`config.mk`:
```
export PLATFORM = ihp-sg13g2
export DESIGN_NAME = pixel_scan_gen
export DESIGN_NICKNAME = d
export VERILOG_FILES = /design/src/rtl/fractal_pkg.sv /design/src/rtl/pixel_scan_gen_scan_counter.sv /design/src/rtl/pixel_scan_gen.sv
export SDC_FILE = /design/constraint.sdc
export NUM_CORES = 1
export LEC_CHECK = 0
export ABC_AREA = 1
export BUFFER_PORTS_ARGS = -buffer_cell sg13g2_buf_2
export CORE_MARGIN = 22
export CORE_UTILIZATION = 45
export CTS_CLUSTER_DIAMETER = 100
export DETAILED_ROUTE_END_ITERATION = 7
export HOLD_SLACK_MARGIN = 0.06
export PLACE_DENSITY = 0.7
export SYNTH_ARGS = -nofsm -noshare
export SYNTH_HDL_FRONTEND = slang
export SYNTH_SLANG_ARGS = --single-unit
export TNS_END_PERCENT = 100
```
`constraint.sdc`:
```
create_clock -name clock -period 2.6 [get_ports clock]
set_input_delay 0.78 -clock clock [delete_from_list [all_inputs] [get_ports clock]]
set_output_delay 0.78 -clock clock [all_outputs]
set_load 0.05 [all_outputs]
```
`src/rtl/fractal_pkg.sv`:
```
// Shared definitions for the fractal pipeline: default frame geometry and scan states.
package fractal_pkg;

  localparam int H_RES_DEF  = 640;
  localparam int V_RES_DEF  = 480;
  localparam int ADDR_W_DEF = 19;

  typedef enum logic {
    SCAN_IDLE = 1'b0,
    SCAN_RUN  = 1'b1
  } scan_state_t;

endpackage

```
`src/rtl/pixel_scan_gen_scan_counter.sv`:
```
// Raster x/y/address counter with programmable bounds and line jump.
// Priority: clear > load > advance; advancing past the last pixel reloads the first one.
module scan_counter #(
  parameter int X_W    = 10,
  parameter int Y_W    = 9,
  parameter int ADDR_W = 19
) (
  input  logic              clock,
  input  logic              reset,
  input  logic              clear,
  input  logic              load,
  input  logic              advance,
  input  logic [X_W-1:0]    x_first,
  input  logic [X_W-1:0]    x_last,
  input  logic [Y_W-1:0]    y_first,
  input  logic [Y_W-1:0]    y_last,
  input  logic [ADDR_W-1:0] addr_first,
  input  logic [ADDR_W-1:0] line_jump,
  output logic [X_W-1:0]    x,
  output logic [Y_W-1:0]    y,
  output logic [ADDR_W-1:0] addr,
  output logic              x_at_last,
  output logic              y_at_last
);

  logic [X_W-1:0]    x_q, x_d;
  logic [Y_W-1:0]    y_q, y_d;
  logic [ADDR_W-1:0] addr_q, addr_d;

  assign x_at_last = (x_q == x_last);
  assign y_at_last = (y_q == y_last);

  always_comb begin
    x_d    = x_q;
    y_d    = y_q;
    addr_d = addr_q;
    if (clear) begin
      x_d    = '0;
      y_d    = '0;
      addr_d = '0;
    end else if (load) begin
      x_d    = x_first;
      y_d    = y_first;
      addr_d = addr_first;
    end else if (advance) begin
      if (!x_at_last) begin
        x_d    = x_q + X_W'(1);
        addr_d = addr_q + ADDR_W'(1);
      end else if (!y_at_last) begin
        // line_jump skips the columns outside the scanned window
        x_d    = x_first;
        y_d    = y_q + Y_W'(1);
        addr_d = addr_q + line_jump;
      end else begin
        x_d    = x_first;
        y_d    = y_first;
        addr_d = addr_first;
      end
    end
  end

  always_ff @(posedge clock or posedge reset) begin
    if (reset) begin
      x_q    <= '0;
      y_q    <= '0;
      addr_q <= '0;
    end else begin
      x_q    <= x_d;
      y_q    <= y_d;
      addr_q <= addr_d;
    end
  end

  assign x    = x_q;
  assign y    = y_q;
  assign addr = addr_q;

endmodule

```
`src/rtl/pixel_scan_gen.sv`:
```
// Frame scanner issuing one pixel token per valid/ready handshake, lines dealt round-robin to solvers.
// Optional region-of-interest scan is enabled by defining PIXEL_SCAN_ROI_EN.
module pixel_scan_gen
  import fractal_pkg::*;
#(
  parameter int H_RES       = H_RES_DEF,
  parameter int V_RES       = V_RES_DEF,
  parameter int NUM_SOLVERS = 1,
  parameter int ID_W        = 6,
  parameter int ADDR_W      = ADDR_W_DEF,
  parameter int X_W         = 10,
  parameter int Y_W         = 9
) (
  input  logic              clock,
  input  logic              reset,
  input  logic              start,
  input  logic              continuous,
  input  logic              abort,
`ifdef PIXEL_SCAN_ROI_EN
  input  logic [X_W-1:0]    roi_x0,
  input  logic [X_W-1:0]    roi_x1,
  input  logic [Y_W-1:0]    roi_y0,
  input  logic [Y_W-1:0]    roi_y1,
`endif
  output logic              out_valid,
  input  logic              out_ready,
  output logic [ID_W-1:0]   solver_id,
  output logic [ADDR_W-1:0] solver_addr,
  output logic [X_W-1:0]    pix_x,
  output logic [Y_W-1:0]    pix_y,
  output logic              sof,
  output logic              eol,
  output logic              eof,
  output logic              busy,
  output logic              frame_done
);

  scan_state_t     state_q, state_d;
  logic            cont_q, cont_d;
  logic            valid_q, valid_d;
  logic [ID_W-1:0] id_q, id_d;
  logic            done_q, done_d;

  logic              cnt_clear, cnt_load, cnt_advance;
  logic              x_at_last, y_at_last;
  logic [X_W-1:0]    bnd_x0, bnd_x1;
  logic [Y_W-1:0]    bnd_y0, bnd_y1;
  logic [ADDR_W-1:0] addr_first, line_jump;
  logic              start_ok;

`ifdef PIXEL_SCAN_ROI_EN
  logic [X_W-1:0] roi_x0_q, roi_x1_q;
  logic [Y_W-1:0] roi_y0_q, roi_y1_q;
  logic           roi_ok;

  assign roi_ok   = (roi_x0 <= roi_x1) && (roi_y0 <= roi_y1);
  assign start_ok = start && roi_ok && (state_q == SCAN_IDLE);

  // While idle the live inputs feed the first load; afterwards the latched window is used.
  assign bnd_x0 = (state_q == SCAN_IDLE) ? roi_x0 : roi_x0_q;
  assign bnd_x1 = (state_q == SCAN_IDLE) ? roi_x1 : roi_x1_q;
  assign bnd_y0 = (state_q == SCAN_IDLE) ? roi_y0 : roi_y0_q;
  assign bnd_y1 = (state_q == SCAN_IDLE) ? roi_y1 : roi_y1_q;

  // H_RES is a constant, so the base offset reduces to shifts and adds.
  assign addr_first = ADDR_W'(bnd_y0) * ADDR_W'(H_RES) + ADDR_W'(bnd_x0);
  assign line_jump  = ADDR_W'(H_RES) - ADDR_W'(bnd_x1) + ADDR_W'(bnd_x0);

  always_ff @(posedge clock or posedge reset) begin
    if (reset) begin
      roi_x0_q <= '0;
      roi_x1_q <= '0;
      roi_y0_q <= '0;
      roi_y1_q <= '0;
    end else if (start_ok && !abort) begin
      roi_x0_q <= roi_x0;
      roi_x1_q <= roi_x1;
      roi_y0_q <= roi_y0;
      roi_y1_q <= roi_y1;
    end
  end
`else
  assign start_ok   = start && (state_q == SCAN_IDLE);
  assign bnd_x0     = '0;
  assign bnd_x1     = X_W'(H_RES - 1);
  assign bnd_y0     = '0;
  assign bnd_y1     = Y_W'(V_RES - 1);
  assign addr_first = '0;
  assign line_jump  = ADDR_W'(1);
`endif

  scan_counter #(
    .X_W    (X_W),
    .Y_W    (Y_W),
    .ADDR_W (ADDR_W)
  ) u_counter (
    .clock      (clock),
    .reset      (reset),
    .clear      (cnt_clear),
    .load       (cnt_load),
    .advance    (cnt_advance),
    .x_first    (bnd_x0),
    .x_last     (bnd_x1),
    .y_first    (bnd_y0),
    .y_last     (bnd_y1),
    .addr_first (addr_first),
    .line_jump  (line_jump),
    .x          (pix_x),
    .y          (pix_y),
    .addr       (solver_addr),
    .x_at_last  (x_at_last),
    .y_at_last  (y_at_last)
  );

  always_comb begin
    state_d     = state_q;
    cont_d      = cont_q;
    valid_d     = valid_q;
    id_d        = id_q;
    done_d      = 1'b0;
    cnt_clear   = 1'b0;
    cnt_load    = 1'b0;
    cnt_advance = 1'b0;
    if (abort) begin
      state_d   = SCAN_IDLE;
      cont_d    = 1'b0;
      valid_d   = 1'b0;
      id_d      = '0;
      cnt_clear = 1'b1;
    end else begin
      case (state_q)
        SCAN_IDLE: begin
          if (start_ok) begin
            state_d  = SCAN_RUN;
            cont_d   = continuous;
            valid_d  = 1'b1;
            id_d     = '0;
            cnt_load = 1'b1;
          end
        end
        default: begin
          if (valid_q && out_ready) begin
            if (x_at_last && y_at_last) begin
              done_d = 1'b1;
              id_d   = '0;
              if (cont_q) begin
                cnt_load = 1'b1;
              end else begin
                state_d   = SCAN_IDLE;
                valid_d   = 1'b0;
                cnt_clear = 1'b1;
              end
            end else begin
              cnt_advance = 1'b1;
              if (x_at_last) begin
                id_d = (id_q == ID_W'(NUM_SOLVERS - 1)) ? '0 : id_q + ID_W'(1);
              end
            end
          end
        end
      endcase
    end
  end

  always_ff @(posedge clock or posedge reset) begin
    if (reset) begin
      state_q <= SCAN_IDLE;
      cont_q  <= 1'b0;
      valid_q <= 1'b0;
      id_q    <= '0;
      done_q  <= 1'b0;
    end else begin
      state_q <= state_d;
      cont_q  <= cont_d;
      valid_q <= valid_d;
      id_q    <= id_d;
      done_q  <= done_d;
    end
  end

  assign out_valid  = valid_q;
  assign solver_id  = id_q;
  assign busy       = (state_q != SCAN_IDLE);
  assign frame_done = done_q;
  assign sof        = valid_q && (pix_x == bnd_x0) && (pix_y == bnd_y0);
  assign eol        = valid_q && x_at_last;
  assign eof        = valid_q && x_at_last && y_at_last;

endmodule

```
Word level (Yosys, flattened, before mapping). Index checks and enable logic that the tools add are counted.

Input port bits: 6. Output and inout port bits: 50. Register bits: 48.

Muxes and demuxes: 53. Reductions and logical operators: 18. Equality and inequality tests: 7. Add/subtract/negate cells: 4. Bitwise logic cells: 1.

Operators with widths (count): 19-bit 2-to-1 mux (5); 9-bit 2-to-1 mux (5); 6-bit 2-to-1 mux (7); 10-bit 2-to-1 mux (4); 1-bit 2-to-1 mux (32); 19-bit by 1-bit adder with 19-bit output (second input constant) (1); 10-bit by 1-bit adder with 10-bit output (second input constant) (1); 10-bit equality test (second input constant) (1); 10-bit zero test (1); 9-bit by 1-bit adder with 9-bit output (second input constant) (1); 9-bit equality test (second input constant) (1); 9-bit zero test (1); 3-bit nonzero test (3); 1-bit logical AND (7); 6-bit by 1-bit adder with 6-bit output (second input constant) (1); 6-bit zero test (1); 3-bit by 2-bit != test with 1-bit output (second input constant) (2); 4-bit by 2-bit != test with 1-bit output (second input constant) (1); 2-bit AND reduction (2); 4-bit AND reduction (1); 3-bit != test (second input constant) (1); 3-bit AND reduction (1); 2-bit != test (second input constant) (1); 2-bit nonzero test (1); 1-bit NOT (1).

Longest topological paths before layout. Gate-level depths: netlist of the first run.

Depth after elaboration: 9. Gate-level depth with buffers: 11. Mapped depth without buffers: 11.

By module. A second synthesis of the first run with hierarchy kept.

Cell total of the unflattened synthesis: 669. Area, all modules: 7602.0 sq um.

By module, submodules not included: scan_counter (times used 1, cells each 584, area each 6478.9 sq um, seq. area each 1861.6 sq um); pixel_scan_gen (times used 1, cells each 85, area each 1123.1 sq um, seq. area each 489.9 sq um).

Least setup slack after synthesis of the first run. OpenSTA, ideal clock, no wires.

Path kind: register -> output. Start: register u_counter.x_q[0] (netlist: u_counter.x[0]). End: output port eof. Buffers on the path: 0. Setup slack: 0.389 ns. Arrival time: 1.431 ns. Stages on the path, launching flop included: 9. Required time: 1.820 ns. Path through: dfrbpq_1 -> nand2_2 -> nor4_2 -> nand2_2 -> nor2b_2 -> nand4_1 -> nor2b_2 -> inv_1 -> nor2_1.

Longest elaborated chain between the ends: 3.

Ends and longest elaborated chain: start, declared (RTL line pixel_scan_gen_scan_counter.sv:26) `logic [X_W-1:0] x_q, x_d;`; start signal, assigned (RTL line pixel_scan_gen_scan_counter.sv:64) `x_q <= '0;`; start signal, assigned (RTL line pixel_scan_gen_scan_counter.sv:68) `x_q <= x_d;`; 10-bit equality test (RTL line pixel_scan_gen_scan_counter.sv:30) `assign x_at_last = (x_q == x_last);`; 1-bit logical AND (2 in a row) (RTL line pixel_scan_gen.sv:187) `assign eof = valid_q && x_at_last && y_at_last;`; end, declared (RTL line pixel_scan_gen.sv:33) `output logic eof,`.

Every way passes these cells.

Final worst setup path of the first run. Same ends and word-level chain as after synthesis.

==> results by group, run 1 <==
CTS
  • Hold_buf cts: 0
  • CTS tree: built
  • Clock transition at path regs: 0.05 ns
  • CTS Buf Count: 9
  • Clock Tree Buf Depth: 2
  • CTS root buffer: buf_4
  • Cts repair resizes: 0
  • Skew-Pair Late Insertion Delay: between 0.2 and 0.25 ns
  • H-tree lvl count: 3
  • CTS sink count: 48
  • Total setup buffers inserted after CTS: 0

Routing
  • Detailed Route Iter0 Violations: 77
  • ANT nets after route: 0
  • DR vias: 2204
  • Detailed-route wire length: about 9 mm
  • Post-route DRC: 0
  • Vias per cell: 5.75
  • WL/cell: 23.1 um
  • First-pass iteration count of the detailed router: 4

Cells and area
  • Post-route insts no fill: between 300 and 400
  • Design Area, Final: about 5300 um2
  • Share of layout cells above drive strength 1: 24.5%
  • N_diodes: 0
  • Final #Nets: 391
  • Area grow syn2layout: 14.8%

Timing
  • RSZ-0062 raised after global routing: no
  • Final Cycle Share: 88.6%
  • Fin. max-slew vios: 0
  • Worst-Margin Slew: around 0.4 ns
  • Fin. Hold Viols: 0
  • Final setup TNS: 0 ns
  • Setup violators final: 0
  • Achievable Freq: 434 MHz
  • Worst-case clock skew: 0.00887 ns
  • Slew headroom: 84.1%
  • Final hold slack: 0.317 ns
  • Max-fanout violation count: 0
  • Min Tclk post-route: 2.30 ns

Placement
  • RD Place Congestion: ~0.53
  • DP Area: 5210 um2
  • Inst Count DP: 374
  • Detail Placement HPWL: around 7.2 mm
  • I/O Buffers: 55

Yosys
  • Cell variety after synth: 29
  • Post-synthesis sequential area ratio: 50.5%
  • Cell taking the most area after synthesis: dfrbpq_1
  • Yosys warning count: 1
  • Top-count cell post-synth: dfrbpq_1
  • Syn Nets: 314
  • Gate Count Post-Synth: 308
  • Commonest cells in the synthesized netlist: 48 x dfrbpq_1, 47 x inv_1, 33 x nand2_1
  • Largest cells by area after synthesis: dfrbpq_1 51%, inv_1 5.5%, nand2_1 5.1%
  • Primary FF master, synth: dfrbpq_1
  • Synth top area share: 50.5%
  • Post-Synthesis Cell Area: roughly 4700 um2
  • Syn avg cell area: 15.1 um2
  • Synthesized flop and latch total: 48

Floorplan
  • Num rows: 26
  • Tap Count: 0
  • Die Ht: 146 um
  • Placeable Area: ~10000 um2
  • Initial Util: 46.8%
  • Full die area: between 20000 and 25000 um2
  • Die X: 146 um
  • IO Pins: 56

Worst hold path
  • Hold crit path type: reg -> reg

Critical path
  • Startpoint Class: flop
  • Cells along the critical path: nand2_2 -> nor4_2 -> nand2_2 -> nor2b_2 -> nand4_1 -> nor2b_2 -> inv_1 -> nor2_1 -> buf_2
  • Worst setup path start: u_counter.x[0]
  • Critical path's slowest cell: dfrbpq_1
  • Worst R2R Path Depth: 10
  • Reg2reg end: u_counter.addr[9]
  • Setup CP Type: reg -> out
  • R2R Setup Slk: 0.88 ns
  • CP Data Required Time: 1.82 ns
  • Crit. End Element: output port
  • Worst r2r src: u_counter.x[0]
  • Crit path largest cell delay: 0.24 ns
  • Setup crit end: eof
  • Worst EP arrival: 1.52 ns
  • Crit Path Max Fanout: 5

Power
  • Total internal power: 1.21 mW
  • Sw Ratio: around 20%
  • Max VDD drop: ~3.4 mV
  • Pwr/cell area: 283 nW/um2
  • Clk pwr share: 18.3%
  • Comb pwr share: 11.5%
  • Net Switching: 0.300 mW
  • Leakage: 310 nW
  • Seq pwr share: 70.2%

Run status
  • Outcome: completed

Global route
  • Vias in the first global route: 2257
  • Total grt overflow: 0
  • First-pass GRT wire length: 14.2 mm
  • Pin count of the biggest net entering global routing: 9
  • GR Util All Layers: 5.97%
  • Initial antenna violation count: 0

Job
  • Maxcap violations: 0
[worst max-delay path, delay by kind of cell (launching register included)]
family | cells | cell delay, ns
and+or+nand+nor | 7 | 0.80
DFF | 1 | 0.24
buffers and inverters | 2 | 0.24
[logic make-up after synthesis]
logic type | Yosys count | synth area share [%]
AOI/OAI and AO/OA | 42 | 8.53
xor gates and xnor gates | 10 | 3.12
buffers and inverters | 54 | 7.13
DFF | 48 | 50.5
and+or+nand+nor | 154 | 30.7
[per-layer routing]
metal	global-route usage (%)	vias up	wire length, um
Metal5	0	-	0
Metal4	0	0	187
Metal3	9.87	31	4030
Metal2	14.6	968	4630
Metal1	-	1205	-
[cell usage in the layout (no fill, tap or decap), drive strengths merged]
| master | instances |
|---|---|
| nor4 | 6 |
| nand2b | 4 |
| inv | 49 |
| xnor2 | 10 |
| nand4 | 5 |
| nor2b | 6 |
| nand2 | 37 |
| buf | 80 |
| a21oi | 14 |
| and3 | 1 |
| a21o | 1 |
| nor2 | 40 |
| nor3 | 26 |
| nand3b | 2 |
| a221oi | 1 |
| o21ai | 26 |
| and2 | 2 |
| dfrbpq | 48 |
| nand3 | 25 |
[worst min path at each step]
stage | start | to | cells past startpoint
final | u_counter.addr[17] | u_counter.addr[17] | 2
after global routing | u_counter.addr[17] | u_counter.addr[17] | 2
after CTS | u_counter.addr[17] | u_counter.addr[17] | 2
after detailed placement | u_counter.addr[17] | u_counter.addr[17] | 2
after global placement | u_counter.addr[17] | u_counter.addr[17] | 2
after floorplan | cont_q | cont_q | 2
[per-stage QoR]
| step | setup WS, ns | power [mW] | util, % |
|---|---|---|---|
| floorplan | 0.389 | 1.20 | - |
| global placement | 0.597 | 1.25 | 52.4 |
| detailed placement | 0.545 | 1.25 | 52.4 |
| CTS | 0.277 | 1.53 | 53.7 |
| global route | 0.170 | 1.57 | 53.7 |
| finish | 0.297 | 1.51 | 53.7 |
[registers in the layout, summed over array words and instances, names as in the netlist]
| name | flops |
|---|---|
| u_counter.x | 10 |
| solver_id | 6 |
| cont_q | 1 |
| out_valid | 1 |
| frame_done | 1 |
| u_counter.addr | 19 |
| busy | 1 |
| u_counter.y | 9 |
[power groups by stage]
stage	registers (mW)	clock network [mW]	logic, mW
global route	1.07	0.309	0.192
floorplan	1.12	0	0.0773
global placement	1.07	0	0.176
detailed placement	1.08	0	0.177
CTS	1.06	0.288	0.178
finish	1.06	0.277	0.174
[cell type report]
cell class / count / area [um2]
clock buffers: 9 / 131
fillers: 564 / 4610
inverters: 49 / 274
multi-input cells: 206 / 1970
flip-flops and latches: 48 / 2350
repair buffers: 71 / 615
Note: power is estimated with default switching activity, not from simulation.
==> inputs of run 2 (changes only) <==
Settings changed: CORE_ASPECT_RATIO set to 0.7.
==> run 2 against run 1 <==
First-iteration DRC count up 34%; global-route usage up 0.13 points; cell area about the same; final cell count unchanged; count of clock-buffer cells in the layout unchanged; register-to-register slack worse by 0.08 ns; maximum frequency down 3.1%.
==> results by group, run 2 (synthesis gave the netlist of run 1 again) <==
Power
  • Clk pwr share: 18.7%
  • Leakage: between 300 and 400 nW
  • Total internal power: 1.21 mW
  • Pwr/cell area: around 290 nW/um2
  • Sw Ratio: 20.3%
  • Max VDD drop: between 4 and 5 mV
  • Seq pwr share: 69.6%
  • Net Switching: 0.310 mW
  • Comb pwr share: approximately an eighth

Floorplan
  • Die X: 166 um
  • Tap Count: 0
  • Placeable Area: 10100 um2
  • Initial Util: 46.1%
  • Die Ht: 129 um
  • Full die area: approximately 21000 um2
  • Num rows: 22
  • IO Pins: 56

CTS
  • Clock transition at path regs: about 0.050 ns
  • Hold_buf cts: 0
  • Skew-Pair Late Insertion Delay: between 0.2 and 0.25 ns
  • CTS tree: built
  • CTS sink count: 48
  • Cts repair resizes: 0
  • Clock Tree Buf Depth: 2
  • CTS Buf Count: 9
  • H-tree lvl count: 3
  • Total setup buffers inserted after CTS: 0
  • CTS root buffer: buf_4

Routing
  • Post-route DRC: 0
  • Detailed-route wire length: 9.26 mm
  • WL/cell: about 24 um
  • Vias per cell: 5.80
  • First-pass iteration count of the detailed router: 4
  • DR vias: approximately 2200
  • ANT nets after route: 0
  • Detailed Route Iter0 Violations: slightly above 100

Job
  • Maxcap violations: 0

Cells and area
  • Area grow syn2layout: 14.8%
  • N_diodes: 0
  • Commonest non-fill, non-tap cell in the layout: buf_2
  • Most frequent cells in the layout: 56 x buf_2, 48 x dfrbpq_1, 47 x inv_1, 33 x nand2_1, 32 x nor2_1
  • Max reg flops: 19
  • Final #Nets: 391
  • Share of layout cells above drive strength 1: 24.8%
  • Post-route insts no fill: between 300 and 400

Run status
  • Outcome: completed

Global route
  • First-pass GRT wire length: 14.5 mm
  • Initial antenna violation count: 0
  • Total grt overflow: 0
  • Pin count of the biggest net entering global routing: 9
  • GR Util All Layers: 6.11%
  • Vias in the first global route: 2352

Critical path
  • Reg2reg end: u_counter.y[3]
  • Startpoint Class: flop
  • R2R Setup Slk: approximately 0.8 ns
  • Worst R2R Path Depth: 10
  • Crit. End Element: output port
  • Worst EP arrival: 1.60 ns
  • Worst r2r src: u_counter.x[2]
  • Setup CP Type: reg -> out
  • Crit Path Max Fanout: 4
  • CP Data Required Time: ~1.8 ns

Timing
  • Fin. Hold Viols: 0
  • Achievable Freq: 421 MHz
  • Worst-Margin Slew: 0.454 ns
  • Min Tclk post-route: 2.38 ns
  • Worst-case clock skew: 0.00575 ns
  • Slew headroom: 81.9%
  • Final Cycle Share: 91.4%
  • Fin. max-slew vios: 0
  • Final setup TNS: 0 ns
  • RSZ-0062 raised after global routing: no
  • Setup violators final: 0
  • Max-fanout violation count: 0

Placement
  • Inst Count DP: 374
  • I/O Buffers: 55
  • Detail Placement HPWL: 7.45 mm
  • RD Place Congestion: 0.488

Worst hold path
  • Hold Path Cell Cnt: 2
  • Hold crit path type: reg -> reg
  • Hold worst-path end: u_counter.addr[17]
  • Hold_sp: u_counter.addr[17]
[run 2: cell count changes in the layout (fill, tap and decap cells not counted)]
cell   delta
buf_1     -1
buf_2     +1
[run 2: how the worst max path moves through the flow]
stage,start,endpoint,slack [ns],cells after the start
4_1_cts,u_counter.x[2],eof,0.24,9
2_1_floorplan,u_counter.x[0],eof,0.39,8
6_report,u_counter.x[2],eof,0.22,9
5_1_grt,u_counter.x[2],eof,0.07,9
3_5_place_dp,u_counter.x[2],eof,0.49,9
3_3_place_gp,u_counter.x[2],eof,0.60,9
[run 2: power by group through the flow]
stage          Clock, mW  Combinational [mW]  Sequential [mW]
5_1_grt            0.312               0.195             1.06
3_5_place_dp           0               0.180             1.08
2_1_floorplan          0              0.0773             1.12
4_1_cts            0.292               0.181             1.06
6_report           0.284               0.178             1.06
3_3_place_gp           0               0.178             1.07
[run 2: metal layers]
layer	wire length [um]	share of wire [%]	global-route usage (%)	up-vias
Metal1	-	-	-	1204
Metal5	0	0	0	-
Metal4	294	3.2	0	0
Metal2	4820	52	14.9	974
Metal3	4150	45	10.1	45
[run 2: layout make-up]
cell class | instances | area, um2
fill | 596 | 4750
sequential | 48 | 2350
multi-input combinational | 206 | 1970
timing repair buffer | 71 | 617
inverter | 49 | 274
clock buffer | 9 | 131
[run 2: per-stage QoR]
stage               power [mW]  hold WS (ns)  util [%]  setup slack (ns)  area [um2]
finish                    1.52         0.319      52.9             0.225        5350
global route              1.57         0.346      52.9            0.0671        5350
CTS                       1.53         0.325      52.9             0.235        5350
detailed placement        1.25         0.312      51.6             0.495        5210
global placement          1.25         0.310      51.6             0.596        5210
floorplan                 1.20         0.290         -             0.389        4660
[run 2: critical path, cell delays in order (launching register included)]
cell and delay (ns):
dfrbpq_1 0.24, inv_4 0.04, nor4_2 0.18, nand2_2 0.07, nor2b_2 0.08, nand4_1 0.28
nor2b_2 0.16, inv_1 0.09, nor2_1 0.06, buf_2 0.15
==> inputs of run 3 (changes only) <==
Settings changed: CORE_MARGIN 22 to 18.
Clock period 2.6 ns to 2.95 ns, I/O delays scaled along.
==> run 3 against run 2 <==
Final cell count stayed put; sequential power is 12% lower; non-clock buffer count stayed put; die area is 11% lower; flip-flop and latch count stayed put.
==> results by group, run 3 (synthesis gave the netlist of run 1 again) <==
Run status
  • Outcome: completed

Cells and area
  • Post-route insts no fill: 383
  • Share of layout cells above drive strength 1: between 20% and 30%
  • Commonest non-fill, non-tap cell in the layout: buf_2
  • Core Util, Final: 53.1%
  • N_diodes: 0
  • Area grow syn2layout: 14.8%
  • FF+latch area: 2350 um2
  • Max reg flops: 19
  • Final #Nets: 391
  • Area of the multi-input gates: 1970 um2
  • Most frequent cells in the layout: 55 x buf_2, 48 x dfrbpq_1, 47 x inv_1, 33 x nand2_1, 32 x nor2_1
  • Design Area, Final: 5340 um2
  • Fillcell total: 596

Global route
  • First-pass GRT wire length: approximately 15 mm
  • Total grt overflow: 0
  • GR Util All Layers: 6.70%
  • Vias in the first global route: 2340
  • Pin count of the biggest net entering global routing: 9
  • Initial antenna violation count: 0

Timing
  • Worst-case clock skew: 0.00581 ns
  • RSZ-0062 raised after global routing: no
  • Final setup TNS: 0 ns
  • Setup ws final: approximately 0.45 ns
  • Slew headroom: 84.2%
  • Max-fanout violation count: 0
  • Fin. max-slew vios: 0
  • Final Cycle Share: a little over four fifths
  • Worst-Margin Slew: 0.397 ns
  • Fin. Hold Viols: 0
  • Achievable Freq: 400 MHz
  • Final hold slack: 0.320 ns
  • Min Tclk post-route: 2.50 ns
  • Setup violators final: 0

Placement
  • Inst Count DP: 374
  • I/O Buffers: 55
  • RD Place Congestion: between 0.5 and 0.6
  • DP Area: 5210 um2
  • Pre-CTS setup slack: approximately 0.73 ns
  • Detail Placement HPWL: 7.03 mm

Power
  • Max VDD drop: 3.15 mV
  • Total internal power: 1.07 mW
  • Clk pwr share: 18.8%
  • Final total power: ~1.3 mW
  • Sw Ratio: between 20% and 30%
  • Comb pwr share: 11.5%
  • Seq pwr share: between 60% and 70%
  • Pwr/cell area: roughly 250 nW/um2
  • Net Switching: roughly 0.27 mW
  • Leakage: 314 nW

Critical path
  • CP Data Required Time: 2.07 ns
  • Setup CP Type: reg -> out
  • Crit Path Max Fanout: 5
  • Startpoint Class: flop
  • Crit. End Element: output port
  • Worst EP arrival: 1.62 ns

CTS
  • Clock transition at path regs: 0.05 ns
  • Total setup buffers inserted after CTS: 0
  • Cts repair resizes: 0
  • H-tree lvl count: 3
  • CTS sink count: 48
  • Skew-Pair Late Insertion Delay: 0.23 ns
  • CTS tree: built
  • Clock Tree Buf Depth: 2
  • CTS root buffer: buf_4
  • Hold_buf cts: 0
  • CTS Buf Count: 9

Routing
  • Detailed-route wire length: 8.92 mm
  • Vias per cell: 5.85
  • First-pass iteration count of the detailed router: 4
  • Detailed Route Iter0 Violations: between 90 and 100
  • ANT nets after route: 0
  • Post-route DRC: 0
  • DR vias: between 2000 and 2500
  • WL/cell: roughly 23 um

Floorplan
  • Tap Count: 0
  • Num rows: 22
  • Full die area: 19100 um2
  • Placeable Area: 10100 um2
  • Initial Util: 46.3%
  • IO Pins: 56
  • Die X: 158 um
  • Die Ht: roughly 120 um

Worst hold path
  • Hold crit path type: reg -> reg

Job
  • Maxcap violations: 0
==> run 3: cell count changes in the layout (fill, tap and decap cells not counted) <==
cell and change:
buf_1 +1, buf_2 -1
==> run 3: power by group through the flow <==
stage / sequential (mW) / combinational [mW] / clock, mW
after CTS: 0.935 / 0.157 / 0.260
after floorplan: 0.987 / 0.0681 / 0
final: 0.936 / 0.155 / 0.252
after detailed placement: 0.947 / 0.156 / 0
after global routing: 0.937 / 0.168 / 0.288
after global placement: 0.945 / 0.155 / 0
==> run 3: layout make-up <==
class	instances	share of cell area, %
Clock buffer	9	2.44
Inverter	49	5.13
Sequential cell	48	44.0
Timing Repair Buffer	71	11.5
Multi-Input combinational cell	206	36.9
==> run 3: worst max-delay path, cell delays in order (launching register included) <==
cell	delay [ns]
dfrbpq_1	0.23
nand2_2	0.09
nor4_2	0.14
nand2_2	0.08
nor2b_2	0.08
nand4_1	0.28
nor2b_2	0.17
inv_1	0.09
nor2_1	0.08
buf_2	0.16
==> run 3: worst paths after layout <==
| check | to | cells after the start | startpoint | slack (ns) |
|---|---|---|---|---|
| max in group asynchronous | solver_id[5] | 4 | reset | 1.38 |
| max reg2reg | u_counter.x[6] | 10 | u_counter.x[0] | 1.14 |
| min in group asynchronous | u_counter.addr[10] | 2 | reset | 1.04 |
| max | eof | 9 | u_counter.x[0] | 0.45 |
| min | u_counter.addr[17] | 2 | u_counter.addr[17] | 0.32 |
| min reg2reg | u_counter.addr[17] | 2 | u_counter.addr[17] | 0.32 |
==> run 3: layer usage <==
| layer | vias up | wire (um) | track usage [%] |
|---|---|---|---|
| Metal3 | 34 | 4060 | 11.2 |
| Metal4 | 0 | 159 | 0 |
| Metal2 | 1006 | 4710 | 16.2 |
| Metal5 | - | 0 | 0 |
| Metal1 | 1202 | - | - |
